### config.mk
export PLATFORM = asap7
export DESIGN_NAME = universal_shift_register
export DESIGN_NICKNAME = d
export VERILOG_FILES = /design/src/rtl/universal_shift_register.sv
export SDC_FILE = /design/constraint.sdc
export NUM_CORES = 1
export LEC_CHECK = 0
export BUFFER_PORTS_ARGS = -buffer_cell BUFx2_ASAP7_75t_R
export CAP_MARGIN = 25
export CORE_MARGIN = 2.5
export CORE_UTILIZATION = 30
export CORNER = TC
export CTS_CLUSTER_SIZE = 40
export DETAILED_ROUTE_END_ITERATION = 16
export MAX_ROUTING_LAYER = M5
export SETUP_SLACK_MARGIN = 40.0
export SYNTH_ARGS = -nofsm -noshare
export SYNTH_HDL_FRONTEND = slang
export SYNTH_SLANG_ARGS = --single-unit
### constraint.sdc
# times in ps, capacitances in fF
create_clock -name clk_signal -period 330 [get_ports clk_signal]
set_input_delay 16.5 -clock clk_signal [delete_from_list [all_inputs] [get_ports clk_signal]]
set_output_delay 16.5 -clock clk_signal [all_outputs]
set_load 5 [all_outputs]
### src/rtl/universal_shift_register.sv
// Purpose : WIDTH-bit register with load/clear/invert and multi-step shift/rotate bursts, one step per clock.
// Latency : single-cycle ops and the first shift step apply at the accept edge; done pulses the cycle after the last step.
// Backpr. : op_ready drops while a burst is running; op_valid seen then is dropped, not queued. Optional USR_PARITY_EN adds parity_out.
module universal_shift_register #(
  parameter int WIDTH = 8,
  parameter int CNT_W = 4,
  parameter logic [WIDTH-1:0] RESET_VAL = '0
) (
  input  logic             clk_signal,
  input  logic             rst_n_signal,
  input  logic             op_valid,
  input  logic [2:0]       op_code,
  input  logic [CNT_W-1:0] op_cnt,
  input  logic [WIDTH-1:0] load_data,
  input  logic             ser_in,
  input  logic             abort,
  output logic             op_ready,
  output logic             done,
  output logic [WIDTH-1:0] dout,
  output logic [WIDTH-1:0] dout_inv,
  output logic             ser_out
`ifdef USR_PARITY_EN
  ,
  output logic             parity_out
`endif
);

  localparam logic [2:0] OP_NOP    = 3'd0;
  localparam logic [2:0] OP_LOAD   = 3'd1;
  localparam logic [2:0] OP_SHL    = 3'd2;
  localparam logic [2:0] OP_SHR    = 3'd3;
  localparam logic [2:0] OP_ROTL   = 3'd4;
  localparam logic [2:0] OP_ROTR   = 3'd5;
  localparam logic [2:0] OP_CLEAR  = 3'd6;
  localparam logic [2:0] OP_INVERT = 3'd7;

  localparam logic ST_IDLE = 1'b0;
  localparam logic ST_RUN  = 1'b1;

  localparam logic [CNT_W-1:0] CNT_ZERO = '0;
  localparam logic [CNT_W-1:0] CNT_ONE  = {{(CNT_W-1){1'b0}}, 1'b1};

  // Reject degenerate configurations at elaboration time.
  generate
    if (WIDTH < 2 || CNT_W < 1) begin : g_bad_param
      $error("universal_shift_register: WIDTH must be >= 2 and CNT_W >= 1");
    end
  endgenerate

  logic             r_state;
  logic [2:0]       r_op;
  logic [CNT_W-1:0] r_remaining;
  logic [WIDTH-1:0] r_dout;
  logic             r_ser_out;
  logic             r_done;

  logic [2:0]       w_cur_op;
  logic [WIDTH-1:0] w_step_dout;
  logic             w_step_ser;

  // The op driving a step is the live op_code at accept, the latched one during a burst.
  assign w_cur_op = (r_state == ST_RUN) ? r_op : op_code;

  // Next register value and leaving bit for one shift/rotate step.
  always_comb begin
    w_step_dout = r_dout;
    w_step_ser  = r_ser_out;
    case (w_cur_op)
      OP_SHL: begin
        w_step_dout = {r_dout[WIDTH-2:0], ser_in};
        w_step_ser  = r_dout[WIDTH-1];
      end
      OP_SHR: begin
        w_step_dout = {ser_in, r_dout[WIDTH-1:1]};
        w_step_ser  = r_dout[0];
      end
      OP_ROTL: begin
        w_step_dout = {r_dout[WIDTH-2:0], r_dout[WIDTH-1]};
        w_step_ser  = r_dout[WIDTH-1];
      end
      OP_ROTR: begin
        w_step_dout = {r_dout[0], r_dout[WIDTH-1:1]};
        w_step_ser  = r_dout[0];
      end
      default: begin
        w_step_dout = r_dout;
        w_step_ser  = r_ser_out;
      end
    endcase
  end

  // Op acceptance, burst sequencing, abort handling and the done pulse.
  always_ff @(posedge clk_signal or negedge rst_n_signal) begin
    if (!rst_n_signal) begin
      r_state     <= ST_IDLE;
      r_op        <= OP_NOP;
      r_remaining <= CNT_ZERO;
      r_dout      <= RESET_VAL;
      r_ser_out   <= 1'b0;
      r_done      <= 1'b0;
    end else begin
      r_done <= 1'b0;
      if (r_state == ST_IDLE) begin
        if (op_valid) begin
          case (op_code)
            OP_NOP: begin
              r_done <= 1'b1;
            end
            OP_LOAD: begin
              r_dout <= load_data;
              r_done <= 1'b1;
            end
            OP_CLEAR: begin
              r_dout <= '0;
              r_done <= 1'b1;
            end
            OP_INVERT: begin
              r_dout <= ~r_dout;
              r_done <= 1'b1;
            end
            default: begin
              r_op <= op_code;
              // A zero-length burst leaves both the register and ser_out alone.
              if (op_cnt != CNT_ZERO) begin
                r_dout    <= w_step_dout;
                r_ser_out <= w_step_ser;
              end
              if (op_cnt > CNT_ONE) begin
                r_state     <= ST_RUN;
                r_remaining <= op_cnt - CNT_ONE;
              end else begin
                r_done <= 1'b1;
              end
            end
          endcase
        end
      end else begin
        if (abort) begin
          // Abort wins over the step: keep the partial value, no done.
          r_state     <= ST_IDLE;
          r_remaining <= CNT_ZERO;
        end else begin
          r_dout      <= w_step_dout;
          r_ser_out   <= w_step_ser;
          r_remaining <= r_remaining - CNT_ONE;
          if (r_remaining == CNT_ONE) begin
            r_state <= ST_IDLE;
            r_done  <= 1'b1;
          end
        end
      end
    end
  end

  assign op_ready = (r_state == ST_IDLE);
  assign done     = r_done;
  assign dout     = r_dout;
  assign dout_inv = ~r_dout;
  assign ser_out  = r_ser_out;

`ifdef USR_PARITY_EN
  assign parity_out = ^r_dout;
`endif

endmodule
# Yosys cells after proc, flatten, opt, wreduce, memory -nomap -nowiden

Index checks and enable logic that the tools add are counted.

Bits in registers: 18
Input bits: 20
Logic and storage cells: 66

$add $sub $neg: 2
Magnitude comparators: 1
Equality and inequality tests: 11
Multiplexer cells: 30
Bitwise operators: 3
Reduce and logical (&&, ||, !) cells: 13

Operators with widths:

| kind                  | number |
|---|---|
| $pmux W8 S4           | 2 |
| $mux W8               | 4 |
| $mux W4               | 5 |
| $mux W1               | 17 |
| $eq A3 B3 Y1 const B  | 4 |
| $not A8 Y8            | 1 |
| $reduce_and A4 Y1     | 2 |
| $sub A4 B1 Y4 const B | 2 |
| $eq A3 B2 Y1 const B  | 2 |
| $reduce_and A3 Y1     | 2 |
| $reduce_bool A2 Y1    | 3 |
| $reduce_bool A5 Y1    | 1 |
| $eq A4 B1 Y1 const B  | 1 |
| $gt A4 B1 Y1 const B  | 1 |
| $ne A2 B2 Y1 const B  | 2 |
| $reduce_bool A4 Y1    | 1 |
| $reduce_or A2 Y1      | 2 |
| $reduce_or A4 Y1      | 1 |
| $eq A3 B1 Y1 const B  | 1 |
| $logic_not A3 Y1      | 1 |
| $mux W3               | 1 |
| $ne A2 B1 Y1 const B  | 1 |
| $not A1 Y1            | 2 |
| $pmux W1 S2           | 1 |

# Longest topological paths before layout

Gate-level depths: netlist of the first run.

Depth after elaboration: 8
Mapped depth: 8

# Worst setup path before layout of the first run

Ideal clock, no wire load.

Path type: reg2reg
Start: register r_state
End: register r_dout[7] (netlist: dout[7])
Arrival time: 277.4 ps
Required time: 304.7 ps
Path slack: 27.3 ps
Stages on the path, launching flop included: 8
Period minus slack after synthesis: 302.7 ps
Cell sequence: DFFASRHQNx1 -> INVx1 -> OR2x2 -> BUFx6f -> OA211x2 -> AO21x1 -> AO32x1 -> AOI21x1

Longest elaborated chain between the ends: 7
Elaborated cells between the ends (all ways): 16
Those cells by class: eq/ne (6); mux (7); reduce/logical (3)

Ends and longest elaborated chain:

| element                                             | RTL line | source |
|---|---|---|
| start: declaration                                  | 50       | `logic r_state;` |
| start signal: assignment                            | 95       | `r_state <= ST_IDLE;` |
| start signal: assignment                            | 129      | `r_state <= ST_RUN;` |
| start signal: assignment                            | 140      | `r_state <= ST_IDLE;` |
| $mux W3                                             | 62       | `assign w_cur_op = (r_state == ST_RUN) ? r_op : op_code;` |
| $eq A3 B3 Y1 / $eq A3 B2 Y1 (equally long branches) | 68       | `case (w_cur_op)` |
| $pmux W8 S4                                         | 68       |  |
| $mux W8                                             | 124      | `if (op_cnt != CNT_ZERO) begin` |
| $pmux W8 S4                                         | 105      | `case (op_code)` |
| $mux W8                                             | 104      | `if (op_valid) begin` |
| $mux W8                                             | 103      | `if (r_state == ST_IDLE) begin` |
| end signal: assignment                              | 110      | `r_dout <= load_data;` |
| end signal: assignment                              | 118      | `r_dout <= ~r_dout;` |
| end signal: assignment                              | 125      | `r_dout <= w_step_dout;` |
| end: declaration                                    | 53       | `logic [WIDTH-1:0] r_dout;` |

Parallel ways exist; a longest one is shown, timed or not. The select of a mux whose other input is x is not followed.
A chain may end at the register's enable or synchronous reset.

# Worst setup path in the final report of the first run

Start: register r_state
End: register r_dout[0] (netlist: dout[0])

Same word-level chain as after synthesis.

==> results.toml, run 1 <==
[critical_path]
cp_max_fo = 16
slowest_delay_ps = 68
cp-start-kind = "flop"
cp.arrival_ps = 306
required_ps = 358
crit_chain = "BUFx6f -> INVx2 -> OR2x2 -> OA211x2 -> AO21x1 -> AO32x1 -> AOI21x1"
crit_slowest_cell = "DFFASRHQNx1"
path_class = "reg2reg"
crit_path_end_kind = "flop"

[clock_network]
htree_levels = 1
cts_root_buf = "BUFx2"
worstSkewPairLatency_ps = 46
cts_tree = "built"
clock_path_buffers = 2
cts.sinks = 18
cts_inserted_buffers = 3
path_clk_slew_ps = 33

[finish]
postLayoutCellArea_sq_um = 26.14
area_growth_pct = 26.09
num-fill-cells = 378
post-route-util_pct = 39.06
nets = 242
drive_above_1_share_pct = 34.84
fin_cells = 281
n_antenna_cell = 0

[power_and_ir_drop]
p_total_mw = 0.4523
power_density_nw_per_um2 = 17300
peakVddDrop_mv = 2.886
leakagePower_nw = 17.21

[routing]
drc = 0
postRouteAntennaNets = 0
wl_per_cell_microns = 1.836
drtPass1Iterations = 3
drt_iter0_drc = 40
drt_wl_total_microns = 516
viasPerCell = 6.181
num_vias = 1737

[sta]
drv_slew = 0
finClkSkew_ps = 3.583
fin_hold_ws_ps = 2.202
setup_tns_ps = 0
maxSlewHeadroom_pct = 73.51
finalCritPeriodShare_pct = 84.23
hold_viol_final = 0
fin_ws_ps = 52.03
setup_viol = 0
fmax_mhz = 3597
period_needed_ps = 278.0
worst_slew_pin_slew_ps = 84.75
rsz0062_at_grt = "no"

[global_route]
use_m4_pct = 2.086
grt_pass1_wl_microns = 820
grt_usage_pct = 4.548
grtUsagem3_pct = 6.145
grt_max_degree = 19
grt.overflow.total = 0
grt_pass1_vias = 1596
gr-usage-m2_pct = 7.983
top_usage_layer = "M2"

[floorplanning]
dieArea_sq_um = 177.2
pin_count = 39
die_y_microns = 13.31
core-area_sq_um = 66.92
fp-row-count = 30
die_x_microns = 13.31
start_util_pct = 30.98

[place]
io_buffers = 38
place_ws_ps = 43.51
place_area_sq_um = 25.37
placed_cells = 273
place.gp.congestion = 0.6029
dpl.hpwl_microns = 409.1

[yosys]
synthCells = 163
syn_avg_cell_area_sq_um = 0.1272
synth_cell_types = 24
postSynth.asyncResetShare_pct = 100.0
ys_warn_count = 1
ys_ff_latch = 18
ys_seq_area_share_pct = 32.91
synth_ff_type = "DFFASRHQNx1"
post_synth_instance_area_sq_um = 20.73

[flow_run]
cap_violations = 0

[status]
status = "complete, no violations"

[min_path]
hold_class = "in2reg"
[where the power goes]
part | internal, mW | switching [mW]
Sequential | 0.103 | 0.0397
Clock | 0.0195 | 0.0210
Combinational | 0.119 | 0.151
[synth_stat cells, types with 2 or more instances]
library cell / instances / share of area [%]
OA21x2: 6 / 3.0
AND2x2: 13 / 5.5
OR3x1: 7 / 3.0
AO21x1: 30 / 13
AOI22x1: 6 / 4.2
BUFx3: 2 / 0.84
NAND2x1: 10 / 4.2
BUFx6f: 4 / 2.8
OR2x2: 2 / 0.84
OA211x2: 3 / 1.7
XNOR2x2: 3 / 2.3
AO32x1: 12 / 6.8
DFFASRHQNx1: 18 / 33
BUFx2: 2 / 0.70
INVx1: 18 / 3.8
NOR2x1: 4 / 1.7
OAI21x1: 12 / 6.8
AOI21x1: 5 / 2.8
[cells in the final DEF (no fill, tap or decap), types with 2 or more instances in the layout]
master	instances
DFFASRHQNx1	18
AO21x1	30
NOR2x1	4
BUFx2	43
AOI22x1	6
TIEHIx1	18
OA21x2	6
OR3x1	7
BUFx3	4
OR2x2	2
AND2x2	13
AO32x1	12
NAND2x1	10
OAI21x1	12
OA211x2	3
AOI21x1	5
INVx1	17
XNOR2x2	3
[repair_timing]
| item | CTS | global route |
|---|---|---|
| gates resized for setup | 0 | 2 |
| endpoints found under the hold margin | 18 | 0 |
| setup buffers | 0 | 2 |
| endpoints found under the setup margin | 0 | 2 |
| hold buffers | 2 | 0 |
[routing by layer]
| metal | vias to the layer above | wire [microns] |
|---|---|---|
| M1 | 678 | - |
| M2 | 961 | 219 |
| M3 | 81 | 219 |
| M4 | 17 | 64 |
| M5 | 0 | 13 |
| M6 | 0 | 0 |
| M7 | - | 0 |
[worst paths after layout]
kind / cells after the start / slack [ps] / end / startpoint
max in group asynchronous: 3 / 300 / dout[7] / rst_n_signal
max reg2reg: 7 / 52 / dout[0] / r_state
min reg2reg: 1 / 60 / r_op[2] / r_op[2]
min in group asynchronous: 3 / 3 / r_remaining[3] / rst_n_signal
max: 7 / 52 / dout[0] / r_state
min: 3 / 2 / r_op[2] / op_code[2]
[cell families after synthesis]
| family | share of synthesized area [%] |
|---|---|
| AOI/OAI and AO/OA | 39.17 |
| buffers and inverters | 8.158 |
| DFF | 32.91 |
| xor gates and xnor gates | 3.165 |
| other | 0.2110 |
| and+or+nand+nor | 16.39 |
[critical path, delay by kind of cell, from the launching register on]
family / cells / cell delay, ps
AOI/OAI and AO/OA: 4 / 110
buffers and inverters: 2 / 44
DFF: 1 / 68
and+or+nand+nor: 1 / 37
[cell type report]
class / count / area (sq um) / area share (%)
timing repair buffer: 45 / 3.412 / 13.05
inverter: 18 / 0.8019 / 3.067
clock buffer: 4 / 0.3937 / 1.506
tie: 18 / 0.7873 / 3.012
tap: 60 / 1.750 / 6.693
sequential: 18 / 6.823 / 26.10
multi-input combinational: 118 / 12.17 / 46.57
[flip-flops by register name (all words and copies together) (netlist names)]
name,count
done,1
dout,8
r_op,3
r_remaining,4
r_state,1
ser_out,1
(Power assumes the default switching activity.)
==> inputs of run 2 (changes only) <==
--- a/config.mk
+++ b/config.mk
@@ -5,6 +5,7 @@
 export SDC_FILE = /design/constraint.sdc
 export NUM_CORES = 1
 export LEC_CHECK = 0
+export ABC_AREA = 1
 export BUFFER_PORTS_ARGS = -buffer_cell BUFx2_ASAP7_75t_R
 export CAP_MARGIN = 25
 export CORE_MARGIN = 2.5
==> constraint.sdc (replaced) <==
# times in ps, capacitances in fF
create_clock -name clk_signal -period 256 [get_ports clk_signal]
set_input_delay 12.8 -clock clk_signal [delete_from_list [all_inputs] [get_ports clk_signal]]
set_output_delay 12.8 -clock clk_signal [all_outputs]
set_load 5 [all_outputs]
==> results.toml, run 2 <==
[floorplanning]
pin_count = 39
start_util_pct = 31.19
fp-row-count = 34
die_x_microns = 14.47
core-area_sq_um = 86.26
die_y_microns = 14.47
dieArea_sq_um = 209.4

[yosys]
postSynth.asyncResetShare_pct = 100.0
yosysTopAreaCell = "DFFASRHQNx1"
synthCells = 203
synth_cell_types = 30
ys_warn_count = 1
yosys-top-cells-count = "46 x OAI21x1, 20 x INVx1, 18 x DFFASRHQNx1"
syn_avg_cell_area_sq_um = 0.1325
synth_area_leaders = "DFFASRHQNx1 25%, OAI21x1 20%, AOI21x1 6.9%"
ys_seq_area_share_pct = 25.37
synth.most_common_cell = "OAI21x1"
synth_top_area_share_pct = 25.37
post_synth_instance_area_sq_um = 26.90
ys_ff_latch = 18
synth_ff_type = "DFFASRHQNx1"

[place]
place.gp.congestion = 0.6233
io_buffers = 38
place_ws_ps = -16.97
dpl.hpwl_microns = 510.9

[power_and_ir_drop]
power_density_nw_per_um2 = 19960
seqPwrFrac_pct = 21.8
clock_power_share_pct = 7.5
leakagePower_nw = 25.27
pwr-share-comb_pct = 70.7
internal_power_mw = 0.3415
netSwitchingFraction_pct = 52.07
peakVddDrop_mv = 4.619
p_switching_mw = 0.3710

[sta]
drv_slew = 0
rsz0062_at_grt = "yes"
fmax_mhz = 3715
finalCritPeriodShare_pct = 105.1
fin_ws_ps = -13.17
fin_hold_ws_ps = 1.029
worst_slew_pin_slew_ps = 85.00
finClkSkew_ps = 3.439
period_needed_ps = 269.2
maxSlewHeadroom_pct = 73.44
hold_viol_final = 0
setup_viol = 9

[clock_network]
cts_tree = "built"
clock_path_buffers = 2
htree_levels = 1
cts.sinks = 18
path_clk_slew_ps = 34
cts_inserted_buffers = 3
worstSkewPairLatency_ps = 47
cts_root_buf = "BUFx2"

[routing]
drt_iter0_drc = 34
num_vias = 2148
wl_m2_microns = 263
dr_wl_m4_microns = 66
drtPass1Iterations = 2
viasPerCell = 6.000
m3WireLength_microns = 310
drt_wl_total_microns = 658
wl_per_cell_microns = 1.838
postRouteAntennaNets = 0
drc = 0

[finish]
area_growth_pct = 32.74
final_cell_mix = "46 x OAI21x1, 45 x BUFx2, 24 x BUFx3"
mostFrequentLayoutCell = "OAI21x1"
largest_reg_flops = 8
drive_above_1_share_pct = 37.59
nets = 311
n_antenna_cell = 0

[critical_path]
crit_buf_inv = 2
worstSetupEndpoint = "ser_out"
cp_max_fo = 7
cp-start-kind = "flop"
reg2reg_depth = 8
path_class = "reg2reg"
path_common_cell = "NOR2x2"
cp.depth = 8
required_ps = 287
cp.arrival_ps = 300
crit_slowest_cell = "DFFASRHQNx1"
worst_r2r_endpoint = "ser_out"
crit_path_end_kind = "flop"
rr_startpoint = "r_state"
critPathTopFamily = "flip-flops"
slowest_delay_ps = 80
setup.worst_path.start = "r_state"
worst-r2r-setup-slack_ps = -13
crit_chain = "BUFx6f -> NOR2x1 -> NOR2x2 -> XOR2x2 -> INVx2 -> NOR2x2 -> OAI21x1 -> OAI22x1"

[status]
status = "complete, but fails checks"
violations = "setup timing"

[global_route]
grt.overflow.total = 0
grt_pass1_wl_microns = 1028
grt_max_degree = 19
grt_pass1_vias = 2009
grt_usage_pct = 4.945

[flow_run]
cap_violations = 0

[min_path]
hold_class = "in2async"
-- run 2: cell types whose count changed after synthesis, moves of 9 or more --
cell	before	now
AO21x1	30	11
AND2x2	13	4
AO32x1	12	1
AND3x1	1	13
AOI21x1	5	16
NOR3x1	0	9
OAI21x1	12	46
-- run 2: metal layers --
layer  global-route usage (%)  vias up  part of all wire (%)
M7                          -        -                     0
M6                          -        0                     0
M5                     0.8381        0                   2.6
M4                      1.777       21                    10
M3                      7.191       91                    47
M2                      8.661     1186                    40
M1                          -      850                     -
-- run 2: worst min path at each step --
stage | startpoint | cells after the start | slack, ps | endpoint
after CTS | op_valid | 4 | 0.3 | r_state
after global placement | rst_n_signal | 1 | 28 | ser_out
after floorplan | rst_n_signal | 0 | -8 | done
after detailed placement | rst_n_signal | 1 | 28 | dout[7]
after global routing | op_valid | 4 | 0.3 | r_state
final | rst_n_signal | 3 | 1 | dout[7]
-- run 2: cell families after synthesis --
group	after synthesis	synth area share [%]
AO/OA/AOI/OAI	84	35.23
AND/OR/NAND/NOR	68	30.03
buffers and inverters	29	7.425
flip-flops	18	25.37
XOR/XNOR	3	1.789
other	1	0.1626
-- run 2: final cells by class --
| type | count | area (sq um) |
|---|---|---|
| Tap cell | 68 | 1.983 |
| Fill cell | 470 | 50.55 |
| Tie cell | 18 | 0.7873 |
| Multi-Input combinational cell | 156 | 18.63 |
| Sequential cell | 18 | 6.823 |
| Inverter | 22 | 1.079 |
| Timing Repair Buffer | 72 | 6.007 |
| Clock buffer | 4 | 0.3937 |
-- run 2: worst min-delay path, stage by stage --
cell	delay [ps]
BUFx2	13
BUFx2	15
BUFx2	44
-- run 2: power by group through the flow --
stage	sequential (mW)	combinational [mW]	clock [mW]
after floorplan	0.201	0.323	0
after global placement	0.182	0.432	0
after detailed placement	0.183	0.434	0
after CTS	0.172	0.464	0.0535
after global routing	0.159	0.530	0.0560
final	0.156	0.504	0.0532
-- run 2: what timing repair did --
action                                 CTS  global route
hold buffers                             4             0
pin swaps                                3             9
setup buffers                            2            10
gates cloned                             2             0
resized for setup                        9             2
setup endpoints to repair               13            19
endpoints found under the hold margin   20             0
-- run 2: per-stage QoR --
step / cells / setup TNS [ps] / util [%] / total power, mW / area, sq um
floorplan: 220 / -423.0 / - / 0.5246 / 27.95
global placement: 336 / -108.2 / 38.49 / 0.6142 / 33.20
detailed placement: 336 / -132.3 / 38.49 / 0.6168 / 33.20
CTS: 348 / -86.47 / 40.25 / 0.6897 / 34.72
global route: 358 / -188.4 / 41.40 / 0.7457 / 35.71
finish: 358 / -98.90 / 41.40 / 0.7125 / 35.71
